===== src/rtl/bcd_pkg.sv =====
// rtl/bcd_pkg.sv - shared types and constants for the bin2bcd_seq converter
package bcd_pkg;

    typedef enum logic [1:0] {
        ST_IDLE  = 2'd0,
        ST_SHIFT = 2'd1,
        ST_DONE  = 2'd2
    } state_e;

    localparam int DIGIT_W = 4;
    localparam int SEG_W   = 7;

    // Active-high glyphs, bit order gfedcba
    localparam logic [SEG_W-1:0] SEG_0   = 7'b0111111;
    localparam logic [SEG_W-1:0] SEG_1   = 7'b0000110;
    localparam logic [SEG_W-1:0] SEG_2   = 7'b1011011;
    localparam logic [SEG_W-1:0] SEG_3   = 7'b1001111;
    localparam logic [SEG_W-1:0] SEG_4   = 7'b1100110;
    localparam logic [SEG_W-1:0] SEG_5   = 7'b1101101;
    localparam logic [SEG_W-1:0] SEG_6   = 7'b1111101;
    localparam logic [SEG_W-1:0] SEG_7   = 7'b0000111;
    localparam logic [SEG_W-1:0] SEG_8   = 7'b1111111;
    localparam logic [SEG_W-1:0] SEG_9   = 7'b1101111;
    localparam logic [SEG_W-1:0] SEG_OFF = 7'b0000000;

endpackage


===== src/rtl/bin2bcd_seq_if.sv =====
// rtl/bin2bcd_seq_if.sv - request/result bundle for bin2bcd_seq (seg only with BIN2BCD_7SEG_EN)
interface bin2bcd_seq_if #(
    parameter int N = 4,
    parameter int D = 2
);
    import bcd_pkg::*;

    logic                       start;
    logic [N-1:0]               bin;
    logic                       busy;
    logic                       done;
    logic [DIGIT_W*D-1:0]       bcd;
    logic [$clog2(N+1)-1:0]     count;
`ifdef BIN2BCD_7SEG_EN
    logic [SEG_W*D-1:0]         seg;

    modport master (output start, bin, input busy, done, bcd, count, seg);
    modport slave  (input start, bin, output busy, done, bcd, count, seg);
`else
    modport master (output start, bin, input busy, done, bcd, count);
    modport slave  (input start, bin, output busy, done, bcd, count);
`endif

endinterface


===== src/rtl/bcd_add3.sv =====
// rtl/bcd_add3.sv - single BCD digit adjust cell: values >= 5 get +3
module bcd_add3
    import bcd_pkg::*;
(
    input  logic [DIGIT_W-1:0] in_i,
    output logic [DIGIT_W-1:0] out_o
);

    // Inputs never exceed 9, so the 4-bit sum cannot wrap
    always_comb begin
        out_o = in_i;
        if (in_i >= 4'd5) begin
            out_o = in_i + 4'd3;
        end
    end

endmodule


===== src/rtl/bin2bcd_seq.sv =====
// rtl/bin2bcd_seq.sv - one-bit-per-clock shift-and-add-3 binary to BCD converter; BIN2BCD_7SEG_EN adds seg decode
module bin2bcd_seq
    import bcd_pkg::*;
#(
    parameter int N = 4,
    parameter int D = 2
) (
    input  logic          clk,
    input  logic          rst,
    bin2bcd_seq_if.slave  bus
);

    localparam int BCD_W = DIGIT_W * D;
    localparam int CNT_W = $clog2(N + 1);
    localparam int WIDE_W = BCD_W + N;

    generate
        if ((10 ** D) <= ((2 ** N) - 1)) begin : g_cfg_err
            $error("bin2bcd_seq: D too small to hold 2**N-1");
        end
    endgenerate

    state_e             state_q, state_d;
    logic [N-1:0]       sh_q, sh_d;
    logic [BCD_W-1:0]   acc_q, acc_d;
    logic [BCD_W-1:0]   bcd_q, bcd_d;
    logic [CNT_W-1:0]   cnt_q, cnt_d;
    logic [BCD_W-1:0]   acc_adj;
    logic [WIDE_W-1:0]  wide_shift;

    generate
        for (genvar g = 0; g < D; g++) begin : g_digit
            bcd_add3 u_add3 (
                .in_i  (acc_q[g*DIGIT_W +: DIGIT_W]),
                .out_o (acc_adj[g*DIGIT_W +: DIGIT_W])
            );
        end
    endgenerate

    // Carry out of the top digit falls off the left end of the shift
    assign wide_shift = {acc_adj, sh_q} << 1;

    always_ff @(posedge clk or posedge rst) begin
        if (rst) begin
            state_q <= ST_IDLE;
            sh_q    <= '0;
            acc_q   <= '0;
            bcd_q   <= '0;
            cnt_q   <= '0;
        end else begin
            state_q <= state_d;
            sh_q    <= sh_d;
            acc_q   <= acc_d;
            bcd_q   <= bcd_d;
            cnt_q   <= cnt_d;
        end
    end

    always_comb begin
        state_d = state_q;
        sh_d    = sh_q;
        acc_d   = acc_q;
        bcd_d   = bcd_q;
        cnt_d   = cnt_q;
        unique case (state_q)
            ST_IDLE: begin
                if (bus.start) begin
                    sh_d    = bus.bin;
                    acc_d   = '0;
                    cnt_d   = '0;
                    state_d = ST_SHIFT;
                end
            end
            ST_SHIFT: begin
                acc_d = wide_shift[WIDE_W-1:N];
                sh_d  = wide_shift[N-1:0];
                cnt_d = cnt_q + CNT_W'(1);
                if (cnt_q == CNT_W'(N - 1)) begin
                    bcd_d   = wide_shift[WIDE_W-1:N];
                    state_d = ST_DONE;
                end
            end
            ST_DONE: begin
                state_d = ST_IDLE;
            end
            default: begin
                state_d = ST_IDLE;
            end
        endcase
    end

    assign bus.busy  = (state_q != ST_IDLE);
    assign bus.done  = (state_q == ST_DONE);
    assign bus.bcd   = bcd_q;
    assign bus.count = cnt_q;

`ifdef BIN2BCD_7SEG_EN
    function automatic logic [SEG_W-1:0] seg_glyph(input logic [DIGIT_W-1:0] d);
        case (d)
            4'd0:    return SEG_0;
            4'd1:    return SEG_1;
            4'd2:    return SEG_2;
            4'd3:    return SEG_3;
            4'd4:    return SEG_4;
            4'd5:    return SEG_5;
            4'd6:    return SEG_6;
            4'd7:    return SEG_7;
            4'd8:    return SEG_8;
            4'd9:    return SEG_9;
            default: return SEG_OFF;
        endcase
    endfunction

    generate
        for (genvar s = 0; s < D; s++) begin : g_seg
            assign bus.seg[s*SEG_W +: SEG_W] = seg_glyph(bcd_q[s*DIGIT_W +: DIGIT_W]);
        end
    endgenerate
`endif

endmodule


===== src/flat_wrapper.sv =====
// flat-port wrapper written by rule: the top's interface ports become plain ports
module bin2bcd_seq_flat import bcd_pkg::*;
#(
    parameter int N = 4,
    parameter int D = 2
)
  (clk, rst, bus_start, bus_bin, bus_busy, bus_done, bus_bcd, bus_count);
  bin2bcd_seq_if #(.N(N), .D(D)) bus_i ();
  input  logic clk;
  input  logic rst;
  input wire logic [$bits(bus_i.start)-1:0] bus_start;
  input wire logic [$bits(bus_i.bin)-1:0] bus_bin;
  output wire logic [$bits(bus_i.busy)-1:0] bus_busy;
  output wire logic [$bits(bus_i.done)-1:0] bus_done;
  output wire logic [$bits(bus_i.bcd)-1:0] bus_bcd;
  output wire logic [$bits(bus_i.count)-1:0] bus_count;
  assign bus_i.start = bus_start;
  assign bus_i.bin = bus_bin;
  assign bus_busy = bus_i.busy;
  assign bus_done = bus_i.done;
  assign bus_bcd = bus_i.bcd;
  assign bus_count = bus_i.count;
  bin2bcd_seq #(.N(N), .D(D)) u_core (.clk(clk), .rst(rst), .bus(bus_i));
endmodule

===== config.mk =====
export PLATFORM = ihp-sg13g2
export DESIGN_NAME = bin2bcd_seq_flat
export DESIGN_NICKNAME = d
export VERILOG_FILES = /design/src/rtl/bcd_pkg.sv /design/src/rtl/bin2bcd_seq_if.sv /design/src/rtl/bcd_add3.sv /design/src/rtl/bin2bcd_seq.sv /design/src/flat_wrapper.sv
export SDC_FILE = /design/constraint.sdc
export NUM_CORES = 1
export LEC_CHECK = 0
export ABC_AREA = 1
export BUFFER_PORTS_ARGS = -buffer_cell sg13g2_buf_2
export CORE_ASPECT_RATIO = 1.2
export CORE_MARGIN = 20
export CORE_UTILIZATION = 39
export DETAILED_ROUTE_END_ITERATION = 7
export REMOVE_ABC_BUFFERS = 1
export SYNTH_ARGS = -nofsm -noshare
export SYNTH_HDL_FRONTEND = slang
export SYNTH_SLANG_ARGS = --single-unit
export TNS_END_PERCENT = 20

===== constraint.sdc =====
create_clock -name clk -period 2.05 [get_ports clk]
set_input_delay 0 -clock clk [delete_from_list [all_inputs] [get_ports clk]]
set_output_delay 0 -clock clk [all_outputs]
set_load 0.005 [all_outputs]

After elaboration in Yosys (flattened, before gate mapping)

Index checks and enable logic that the tools add are counted.

Register bits: 25
Latch bits: 0
Memory bits (writable): 0
Memory bits (read-only): 0
Bits of input ports: 7
Output and inout port bits: 13
Word-level logic and storage cells: 32
Memories kept: 0

Add/sub/neg operators: 3
Multipliers: 0
Divide/modulo/power cells: 0
Order comparisons: 2
Equality and inequality tests: 5
Shift-type cells: 0
Multiplexer cells: 11
Bitwise gates (word level): 0
Reduce and logical (&&, ||, !) cells: 6

Operators with widths:

| operator                                            | number |
|---|---|
| case mux 8 bit (2 select lines)                     | 1 |
| >= comparator 4 x 3 -> 1 bit, second input constant | 2 |
| 2-to-1 mux 4 bit                                    | 2 |
| 2-to-1 mux 8 bit                                    | 1 |
| case mux 4 bit (2 select lines)                     | 1 |
| 2-to-1 mux 3 bit                                    | 2 |
| case mux 3 bit (2 select lines)                     | 1 |
| AND reduction 2 bit                                 | 3 |
| adder 4 x 2 -> 4 bit, second input constant         | 1 |
| 2-to-1 mux 2 bit                                    | 2 |
| case mux 2 bit (2 select lines)                     | 1 |
| nonzero test 2 bit                                  | 2 |
| adder 3 x 1 -> 3 bit, second input constant         | 1 |
| adder 3 x 2 -> 3 bit, second input constant         | 1 |
| == test 3 x 2 -> 1 bit, second input constant       | 1 |
| == test 2 x 1 -> 1 bit, second input constant       | 1 |
| == test 2 bit, second input constant                | 1 |
| zero test 2 bit                                     | 1 |
| != test 2 x 1 -> 1 bit, second input constant       | 1 |
| != test 2 bit, second input constant                | 1 |

Depth between registers and ports, before layout

Gate-level depths: netlist (run 1).

Word-level depth: 3
Mapped depth: 9
Depth with buffers taken out: 9

By module

From an unflattened synthesis (run 1), not the netlist that was laid out.

Cell total of the unflattened synthesis: 153
Area total of the unflattened synthesis: 2,315.2 um2

Modules (own cells, without submodules):

| module      | instances | cells an instance | area each (um2) | seq. area each (um2) |
|---|---|---|---|---|
| bin2bcd_seq | 1         | 125               | 2,046.6         | 1,224.7 |
| bcd_add3    | 2         | 14                | 134.3           | 0.0 |

Worst setup path after synthesis (run 1)

Ideal clock, no wire load.

Path type: flip-flop to flip-flop
Start: reg u_core.cnt_q[0], in the netlist u_core.bus.count[0]
End: reg u_core.bcd_q[0], in the netlist u_core.bus.bcd[0]
Library setup time: 127 ps
Arrival time: 718 ps
Required time: 1,923 ps
Setup slack: 1,205 ps
Cell stages (with the launch flop): 5
Path buffers: 0
Clock period less this slack: 845 ps
Cells stage by stage: dfrbpq_1 nand3_1 nor2_2 inv_4 o21ai_1

Word-level cells in the longest chain between the ends: 2

RTL lines:

| item                                 | RTL line          | text |
|---|---|---|
| start, declared                      | bin2bcd_seq.sv:27 | `logic [CNT_W-1:0] cnt_q, cnt_d;` |
| start signal, assigned               | bin2bcd_seq.sv:55 | `cnt_q <= cnt_d;` |
| == test 3 x 2 -> 1 bit               | bin2bcd_seq.sv:78 | `if (cnt_q == CNT_W'(N - 1)) begin` |
| AND reduction 2 bit (no source line) | -                 |  |
| end signal, assigned                 | bin2bcd_seq.sv:48 | `bcd_q <= '0;` |
| end signal, assigned                 | bin2bcd_seq.sv:54 | `bcd_q <= bcd_d;` |
| end, declared                        | bin2bcd_seq.sv:26 | `logic [BCD_W-1:0] bcd_q, bcd_d;` |

Every way passes these cells.
A chain may end at the register's enable or synchronous reset.

Worst setup path after layout (run 1)

Start: reg u_core.cnt_q[0], in the netlist u_core.bus.count[0]
End: reg u_core.bcd_q[4], in the netlist u_core.bus.bcd[4]

Same word-level chain as after synthesis.

==> results.py, run 1 <==
metrics = {
    "clocking": {
        "ctsResizeCount": 0,
        "clock_tree.root_cell": "buf_4",
        "cts_tree": "built",
        "postCtsSetupRepairBufs": 0,
        "cts.clk_slew.worst_paths_ns": 0.05,
        "cts_made_buffers": 5,
        "clk_path_buf_depth": 2,
        "insertion_delay_ns": 0.20,
        "cts.sinks": 25,
        "cts_hold_buffers": 4,
        "h-tree-depth": 2,
    },
    "setup_path": {
        "start_kind": "register",
        "cp_max_fo": 8,
        "endpoint_kind": "register",
        "slowest_delay_ns": 0.26,
        "arrival_ns": 1.16,
        "crit_chain": "nand3_1 > nor2_2 > inv_4 > nand2_1 > o21ai_1",
        "crit_buf_inv": 1,
        "ff2ff_setup_slack_ns": 0.96,
        "slowest_stage": "nand3_1",
        "r2r-start": "u_core.bus.count[0]$_DFFE_PP0P_",
        "reg2reg_depth": 5,
        "r2r_end": "u_core.bus.bcd[4]$_DFFE_PP0P_",
        "cp_top_family": "simple AND/OR/NAND/NOR gates",
        "crit_type": "reg2reg",
        "cp.required_ns": 2.12,
    },
    "sta": {
        "period_share_pct": 53.0,
        "rsz0062_at_grt": "no",
        "worst-slew-pin-transition_ns": 0.254,
        "finalHoldViolations": 0,
        "fin_tns_setup_ns": 0,
        "setup_viol": 0,
        "fanout_violations": 0,
        "fmax_mhz": 921,
        "slew_viol_final": 0,
        "fin_worst_skew_ns": 0.00155,
        "min_period_ns": 1.09,
        "max_slew_margin_pct": 89.9,
    },
    "placement": {
        "hpwl_mm": 2.61,
        "placed_cells": 150,
        "placedInstanceArea_um2": 2240,
        "io_buffers": 19,
        "gp_congestion": 0.532,
    },
    "floorplan": {
        "start_util_pct": 41.1,
        "die-area_um2": 12700,
        "core_region_area_um2": 4970,
        "rows": 20,
        "die_y_um": 119,
        "n_tap_cell": 0,
        "die_width_um": 106,
        "io_pins": 20,
    },
    "drt": {
        "first_iter_violations": 36,
        "wl_per_cell_um": 21.1,
        "drt-total-wl_mm": 3.42,
        "viasPerCell": 5.65,
        "drtAntennaViolNets": 0,
        "drcViolationCount": 0,
        "dr.pass1.iters": 4,
        "vias": 915,
    },
    "worst_hold_path": {
        "whs_path_depth": 3,
        "hp-start": "bus_start",
        "hold_path_class": "in2reg",
        "whs_endpoint": "u_core.sh_q[2]$_DFFE_PP0P_",
    },
    "logic_synthesis": {
        "synth_seq_area_share_pct": 60.0,
        "synth_area_um2": 2040,
        "postSynthAreaPerCell_um2": 16.1,
        "netlist.area_leader.share_pct": 60.0,
        "yosysWarningCount": 1,
        "synth.largest_area_cell": "dfrbpq_1",
        "synth_area_leaders": "dfrbpq_1 60%, nand2_1 14%, o21ai_1 6.7%, inv_1 4.0%, a21oi_1 3.1%",
        "ys_seq_elements": 25,
        "ys_types": 15,
        "netlist_instances": 127,
    },
    "pwr": {
        "power.density_nw_per_um2": 735,
        "ir_worst_vdd_uv": 4980,
        "leakage_nw": 172,
        "report.power.total_mw": 1.76,
    },
    "global_route": {
        "grt_pass1_wl_mm": 5.62,
        "grt_pass1_vias": 951,
        "overflow": 0,
        "grt_max_degree": 9,
        "antenna_found_initial": 0,
        "grt_use_total_pct": 4.13,
    },
    "finish": {
        "syn_to_final_growth_pct": 17.2,
        "drive_above_1_share_pct": 18.5,
        "fin_nets": 168,
        "diodes": 0,
        "final_area_um2": 2400,
        "layout.cells.non_filler": 162,
    },
    "status": {
        "status": "finished clean",
    },
    "job": {
        "drv_cap": 0,
    },
}
[per-layer routing]
metal | vias up | GRT usage, % | wire (um)
Metal1 | 496 | - | -
Metal2 | 411 | 10.2 | 1780
Metal3 | 8 | 6.73 | 1610
Metal4 | 0 | 0 | 36
Metal5 | - | 0 | 0
[cells by family after synthesis]
| family | synth area share (%) |
|---|---|
| compound gates | 11.4 |
| xor+xnor | 1.42 |
| buf+inv | 6.66 |
| flops | 60.0 |
| simple gates | 20.6 |
[final cells by class]
class	count	area [um2]
clock inverter	3	16.3
multi-input combinational	81	682
clock buffer	5	72.6
timing repair buffer	29	281
fill	299	2580
inverter	19	118
sequential	25	1220
[worst max path at each step]
stage | start | to | slack [ns] | cells past startpoint
floorplan | u_core.state_q[0]$_DFFE_PP0P_ | u_core.acc_q[1]$_DFFE_PP0P_ | 1.14 | 3
global placement | u_core.bus.count[0]$_DFFE_PP0P_ | u_core.bus.bcd[3]$_DFFE_PP0P_ | 0.94 | 5
detailed placement | u_core.bus.count[0]$_DFFE_PP0P_ | u_core.bus.bcd[4]$_DFFE_PP0P_ | 0.95 | 5
CTS | u_core.bus.count[0]$_DFFE_PP0P_ | u_core.bus.bcd[0]$_DFFE_PP0P_ | 0.92 | 4
global route | u_core.bus.count[0]$_DFFE_PP0P_ | u_core.bus.bcd[0]$_DFFE_PP0P_ | 0.81 | 4
finish | u_core.bus.count[0]$_DFFE_PP0P_ | u_core.bus.bcd[4]$_DFFE_PP0P_ | 0.96 | 5
[registers in the layout, indices dropped and copies added, names as in the netlist]
signal / count
u_core.state_q: 2
u_core.sh_q: 4
u_core.bus.count: 3
u_core.bus.bcd: 8
u_core.acc_q: 8
[through the flow]
stage | hold WS [ns] | setup slack, ns | utilization (%)
floorplan | 0.103 | 1.14 | -
global placement | 0.170 | 0.941 | 45.1
detailed placement | 0.183 | 0.952 | 45.1
CTS | 0.0109 | 0.920 | 48.2
global route | 0.0146 | 0.811 | 48.2
finish | 0.0112 | 0.964 | 48.2
[synthesized netlist by cell type]
cell and number:
a21oi_1 7, a22oi_1 3, buf_2 2, dfrbpq_1 25, inv_1 15, inv_2 2
inv_4 2, nand2_1 40, nand3_1 5, nand3b_1 1, nand4_1 2, nor2_1 4
nor2_2 2, o21ai_1 15, xnor2_1 2
[where the power goes]
part           total (mW)  switching [mW]  internal (mW)
Clock               0.202           0.107         0.0946
Sequential           1.03          0.0754          0.955
Combinational       0.528           0.321          0.207
Total                1.76           0.503           1.26
[worst register-to-register path: cells and delay by family, from the launching register on]
kind                   cells  stage delay (ns)
buffers and inverters      1             0.10
AND/OR/NAND/NOR            3             0.57
AO/OA/AOI/OAI              1             0.05
flip-flops                 1             0.24
[cell usage in the layout, fill, tap and decap left out]
cell type	netlist	layout
nand2_1	40	40
dfrbpq_1	25	25
buf_2	2	19
inv_1	15	18
o21ai_1	15	15
a21oi_1	7	7
buf_1	0	6
nand3_1	5	5
buf_4	0	5
nor2_1	4	4
dlygate4sd3_1	0	4
a22oi_1	3	3
inv_2	2	2
nor2_2	2	2
nand4_1	2	2
xnor2_1	2	2
inv_4	2	2
nand3b_1	1	1
Power figures use the tool's default switching activity.
==> run 2, diff against run 1 <==
--- a/config.mk
+++ b/config.mk
@@ -5,7 +5,7 @@
 export SDC_FILE = /design/constraint.sdc
 export NUM_CORES = 1
 export LEC_CHECK = 0
-export ABC_AREA = 1
+export ABC_AREA = 0
 export BUFFER_PORTS_ARGS = -buffer_cell sg13g2_buf_2
 export CORE_ASPECT_RATIO = 1.2
 export CORE_MARGIN = 20
==> constraint.sdc (replaced) <==
create_clock -name clk -period 1.1 [get_ports clk]
set_input_delay 0 -clock clk [delete_from_list [all_inputs] [get_ports clk]]
set_output_delay 0 -clock clk [all_outputs]
set_load 0.005 [all_outputs]
==> run 2 against run 1 <==
Final cell count is 11% lower. Sequential share of layout area grew 0.67 points. Synthesized cell count decreased by 12%. First-iteration DRC count rose by 58%. Non-clock buffer count fell by 1. Clock power increased by 86%. Core utilization is 1.3 points lower. Critical path depth shrank 1. Register-to-register slack got worse by 0.86 ns. Critical path type unchanged.
==> results.py, run 2 <==
metrics = {
    "drt": {
        "drt-total-wl_mm": 3.45,
        "drtAntennaViolNets": 0,
        "dr.pass1.iters": 4,
        "first_iter_violations": 57,
        "vias": 886,
        "wl_per_cell_um": 24.0,
        "drcViolationCount": 0,
        "viasPerCell": 6.15,
    },
    "placement": {
        "io_buffers": 19,
        "hpwl_mm": 2.63,
        "gp_congestion": 0.510,
    },
    "pwr": {
        "internal_power_mw": 2.36,
        "power.density_nw_per_um2": 1350,
        "ir_worst_vdd_uv": 5750,
        "share_comb_of_total_power_pct": 27.6,
        "p_sw_share_pct": 26.1,
        "leakage_nw": 177,
        "switchingPower_mw": 0.833,
        "pwr-share-clk_pct": 11.7,
        "seqPwrFrac_pct": 60.6,
    },
    "sta": {
        "worst-slew-pin-transition_ns": 0.240,
        "fin_worst_skew_ns": 0.00834,
        "slew_viol_final": 0,
        "fanout_violations": 0,
        "rsz0062_at_grt": "no",
        "finalHoldViolations": 0,
        "fmax_mhz": 1000,
        "period_share_pct": 90.9,
        "setup_viol": 0,
        "max_slew_margin_pct": 90.4,
        "hold_ws_ns": 0.0581,
        "fin_tns_setup_ns": 0,
        "min_period_ns": 1.00,
    },
    "setup_path": {
        "cp.required_ns": 1.18,
        "start_kind": "register",
        "crit_buf_inv": 1,
        "slowest_stage": "dfrbpq_1",
        "crit_chain": "nand2b_2 > buf_1 > mux2_2 > mux2_1",
        "crit_type": "reg2reg",
        "endpoint_kind": "register",
        "slowest_delay_ns": 0.26,
        "cp_max_fo": 7,
        "cp_top_family": "multiplexers",
        "arrival_ns": 1.08,
    },
    "logic_synthesis": {
        "post-synth-top-count-cell": "dfrbpq_1",
        "synth_common_cells": "25 x dfrbpq_1, 17 x o21ai_1, 10 x nand2_1, 10 x nor2_1, 9 x inv_1",
        "synth_area_um2": 2100,
        "yosysWarningCount": 1,
        "ys_types": 20,
        "synth_area_leaders": "dfrbpq_1 58%, o21ai_1 7.3%, a22oi_1 4.1%, mux2_2 3.8%, mux2_1 3.5%",
        "ys_seq_elements": 25,
        "postSynthAreaPerCell_um2": 18.7,
        "synth_ff_type": "dfrbpq_1",
        "synth_seq_area_share_pct": 58.3,
        "synth.largest_area_cell": "dfrbpq_1",
        "netlist_instances": 112,
        "netlist.area_leader.share_pct": 58.3,
    },
    "floorplan": {
        "n_tap_cell": 0,
        "start_util_pct": 41.6,
        "die-area_um2": 12900,
        "rows": 20,
        "core_region_area_um2": 5040,
        "die_y_um": 120,
        "io_pins": 20,
        "die_width_um": 107,
    },
    "global_route": {
        "grt_pass1_wl_mm": 5.72,
        "antenna_found_initial": 0,
        "grt_use_total_pct": 4.18,
        "grt_max_degree": 9,
        "grt_pass1_vias": 871,
        "overflow": 0,
    },
    "worst_hold_path": {
        "hold_path_class": "in2async",
    },
    "clocking": {
        "h-tree-depth": 2,
        "clk_path_buf_depth": 2,
        "cts.sinks": 25,
        "cts_made_buffers": 5,
        "cts_tree": "built",
        "cts.clk_slew.worst_paths_ns": 0.05,
        "cts_hold_buffers": 0,
        "clock_tree.root_cell": "buf_4",
        "insertion_delay_ns": 0.19,
    },
    "finish": {
        "diodes": 0,
        "nFillCells": 304,
        "syn_to_final_growth_pct": 12.6,
        "layout_commonest_cell": "dfrbpq_1",
        "final_util_pct": 46.9,
        "layout_common_cells": "25 x dfrbpq_1, 20 x buf_2, 17 x o21ai_1",
        "fin_nets": 150,
        "drive_above_1_share_pct": 21.5,
    },
    "status": {
        "status": "finished clean",
    },
    "job": {
        "drv_cap": 0,
    },
}
[run 2: cell families after synthesis]
| kind of cell | count (synthesis) | share of synthesized area, % |
|---|---|---|
| simple gates | 30 | 11.8 |
| mux | 8 | 7.26 |
| xor+xnor | 1 | 0.692 |
| flops | 25 | 58.3 |
| buf+inv | 13 | 5.36 |
| compound gates | 35 | 16.5 |
[run 2: layer usage]
metal / global-route usage, % / vias up / routed length, um
Metal1: - / 472 / -
Metal2: 10.7 / 403 / 1820
Metal3: 6.50 / 11 / 1590
Metal4: 0 / 0 / 35
Metal5: 0 / - / 0
[run 2: layout make-up]
type / instances / area (um2) / share of cell area, %
Inverter: 9 / 49.0 / 2.07
Timing Repair Buffer: 28 / 240 / 10.1
Sequential cell: 25 / 1220 / 51.8
Clock buffer: 5 / 72.6 / 3.07
Clock inverter: 3 / 16.3 / 0.691
Multi-Input combinational cell: 74 / 762 / 32.2
[run 2: path summary, 6_finish.rpt]
check | from | to | slack, ns | cells past startpoint
max in group asynchronous | rst | u_core.bus.bcd[2]$_DFFE_PP0P_ | 0.74 | 3
min reg2reg | u_core.sh_q[1]$_DFFE_PP0P_ | u_core.sh_q[1]$_DFFE_PP0P_ | 0.30 | 2
min in group clk | bus_bin[0] | u_core.sh_q[0]$_DFFE_PP0P_ | 0.07 | 4
max | u_core.state_q[1]$_DFFE_PP0P_ | u_core.sh_q[3]$_DFFE_PP0P_ | 0.10 | 4
min | rst | u_core.sh_q[3]$_DFFE_PP0P_ | 0.06 | 2
max reg2reg | u_core.state_q[1]$_DFFE_PP0P_ | u_core.sh_q[3]$_DFFE_PP0P_ | 0.10 | 4
[run 2: timing repair]
item                       4_1_cts  5_1_grt
resized for setup                0        1
setup buffers                    0        0
setup endpoints to repair        0        2
[run 2: power groups by stage]
stage	logic [mW]	clock network, mW	registers, mW
2_1_floorplan	0.550	0	1.92
3_3_place_gp	0.876	0	1.94
3_5_place_dp	0.889	0	1.96
4_1_cts	0.900	0.388	1.94
5_1_grt	0.997	0.420	1.98
6_report	0.882	0.375	1.93
[run 2: stage by stage]
| step | setup WS (ns) | cell area (um2) | cells | power [mW] |
|---|---|---|---|---|
| 2_1_floorplan | 0.0739 | 2040 | 108 | 2.47 |
| 3_3_place_gp | 0.120 | 2270 | 136 | 2.81 |
| 3_5_place_dp | 0.102 | 2270 | 136 | 2.85 |
| 4_1_cts | 0.0797 | 2360 | 144 | 3.23 |
| 5_1_grt | 0.0522 | 2360 | 144 | 3.39 |
| 6_report | 0.100 | 2360 | 144 | 3.19 |
==> run 3, diff against run 2 <==
--- a/config.mk
+++ b/config.mk
@@ -14,5 +14,6 @@
 export REMOVE_ABC_BUFFERS = 1
 export SYNTH_ARGS = -nofsm -noshare
 export SYNTH_HDL_FRONTEND = slang
+export SYNTH_HIERARCHICAL = 1
 export SYNTH_SLANG_ARGS = --single-unit
 export TNS_END_PERCENT = 20
==> run 3 against run 2 <==
Register-to-register slack improved by 0.05 ns. Final area rose by 6.4%. First-iteration DRC count fell by 19%. Via count rose by 1.6%. Total power rose by 4.2%. Maximum frequency rose by 4.3%. Combinational power rose by 18%. Final cell count rose by 3.5%. Area after synthesis rose by 8.0%. Synthesized cell count rose by 2.7%. Sequential cell count did not move. Largest power group unchanged.
==> results.py, run 3 <==
metrics = {
    "sta": {
        "hold_ws_ns": 0.0201,
        "slew_viol_final": 0,
        "period_share_pct": 87.1,
        "fmax_mhz": 1040,
        "worst-slew-pin-transition_ns": 0.227,
        "min_period_ns": 0.958,
        "finalHoldViolations": 0,
        "fin_worst_skew_ns": 0.00369,
        "max_slew_margin_pct": 91.0,
        "fanout_violations": 0,
        "rsz0062_at_grt": "no",
        "fin_tns_setup_ns": 0,
        "setup_viol": 0,
    },
    "drt": {
        "viasPerCell": 6.04,
        "first_iter_violations": 46,
        "routedLengthmetal2_mm": 1.93,
        "vias": 900,
        "drt-total-wl_mm": 3.54,
        "wl_metal4_um": 10,
        "drcViolationCount": 0,
        "metal3_length_mm": 1.60,
        "dr.pass1.iters": 4,
        "wl_per_cell_um": 23.8,
        "drtAntennaViolNets": 0,
    },
    "pwr": {
        "ir_worst_vdd_uv": 4220,
        "seqPwrFrac_pct": 57.9,
        "leakage_nw": 198,
        "report.power.total_mw": 3.32,
        "p_sw_share_pct": 24.5,
        "power.density_nw_per_um2": 1320,
        "pwr-share-clk_pct": 10.9,
        "switchingPower_mw": 0.816,
        "share_comb_of_total_power_pct": 31.2,
        "internal_power_mw": 2.51,
    },
    "finish": {
        "layout_commonest_cell": "dfrbpq_1",
        "diodes": 0,
        "layout_common_cells": "25 x dfrbpq_1, 20 x buf_2, 12 x mux2_1",
        "nFillCells": 326,
        "layout.cells.non_filler": 149,
        "drive_above_1_share_pct": 20.1,
        "syn_to_final_growth_pct": 11.0,
        "fin_nets": 155,
    },
    "setup_path": {
        "crit_chain": "buf_1 > buf_1 > nor2b_1 > buf_2",
        "endpoint_kind": "primary output",
        "crit_path_frequent_cell": "buf_1",
        "arrival_ns": 0.96,
        "crit_type": "reg2out",
        "cp_max_fo": 7,
        "slowest_delay_ns": 0.26,
        "slowest_stage": "dfrbpq_1",
        "cp.required_ns": 1.10,
        "start_kind": "register",
    },
    "logic_synthesis": {
        "netlist_instances": 115,
        "postSynthAreaPerCell_um2": 19.7,
        "synth_area_um2": 2270,
        "yosysWarningCount": 6,
    },
    "floorplan": {
        "die_y_um": 124,
        "core_region_area_um2": 5490,
        "die_width_um": 110,
        "n_tap_cell": 0,
        "die-area_um2": 13500,
        "start_util_pct": 41.3,
        "io_pins": 20,
        "rows": 21,
    },
    "global_route": {
        "antenna_found_initial": 0,
        "grt_use_total_pct": 3.89,
        "overflow": 0,
        "grt_pass1_vias": 936,
        "grt_pass1_wl_mm": 5.86,
        "grt_max_degree": 9,
    },
    "worst_hold_path": {
        "hold_path_class": "in2reg",
    },
    "status": {
        "status": "finished clean",
    },
    "clocking": {
        "ctsResizeCount": 0,
        "h-tree-depth": 2,
        "insertion_delay_ns": 0.19,
        "cts_tree": "built",
        "postCtsSetupRepairBufs": 0,
        "clock_tree.root_cell": "buf_4",
        "cts.clk_slew.worst_paths_ns": 0.05,
        "clk_path_buf_depth": 2,
        "cts.sinks": 25,
        "cts_made_buffers": 5,
        "cts_hold_buffers": 0,
    },
    "placement": {
        "gp_congestion": 0.497,
        "hpwl_mm": 2.79,
        "placed_cells": 141,
        "io_buffers": 19,
    },
    "job": {
        "drv_cap": 0,
    },
}
run 3: final timing paths:
kind	endpoint	slack (ns)	from	cells after the start
hold reg to reg	u_core/sh_q[1]$_DFFE_PP0P_	0.30	u_core/sh_q[1]$_DFFE_PP0P_	2
hold / removal	u_core/sh_q[1]$_DFFE_PP0P_	0.02	bus_bin[1]	3
setup / recovery	bus_done	0.14	u_core/state_q[1]$_DFFE_PP0P_	4
setup reg to reg	u_core/bus.bcd[1]$_DFFE_PP0P_	0.15	u_core/bus.count[0]$_DFFE_PP0P_	4
min in group asynchronous	u_core/bus.bcd[0]$_DFFE_PP0P_	0.11	rst	2
max in group asynchronous	u_core/sh_q[0]$_DFFE_PP0P_	0.69	rst	3
run 3: per-stage QoR:
stage / utilization (%) / area [um2] / setup WS, ns
4_1_cts: 45.8 / 2510 / 0.130
3_3_place_gp: 44.2 / 2430 / 0.202
3_5_place_dp: 44.2 / 2430 / 0.153
5_1_grt: 45.8 / 2510 / 0.0329
2_1_floorplan: - / 2160 / 0.0665
6_report: 45.8 / 2510 / 0.142
run 3: cell type report:
type / count / area [um2] / area share, %
clock inverter: 3 / 16.3 / 0.649
inverter: 5 / 27.2 / 1.08
sequential: 25 / 1220 / 48.7
clock buffer: 5 / 72.6 / 2.89
timing repair buffer: 31 / 261 / 10.4
multi-input combinational: 80 / 913 / 36.3
run 3: layer usage:
metal   track usage [%]  part of all wire (%)
Metal5                0                     0
Metal3             6.25                    45
Metal2             9.73                    55
Metal4                0                  0.28
run 3: power by group through the flow:
stage | Sequential [mW] | Combinational, mW | Clock [mW]
finish | 1.93 | 1.04 | 0.363
detailed placement | 1.94 | 1.04 | 0
floorplan | 1.91 | 0.686 | 0
global placement | 1.93 | 1.02 | 0
CTS | 1.93 | 1.05 | 0.373
global route | 1.97 | 1.15 | 0.408
run 3: critical path, delay by kind of cell, from the launching register on:
| family | cells | cell delay (ns) |
|---|---|---|
| buffers and inverters | 3 | 0.40 |
| DFF | 1 | 0.26 |
| and+or+nand+nor | 1 | 0.11 |
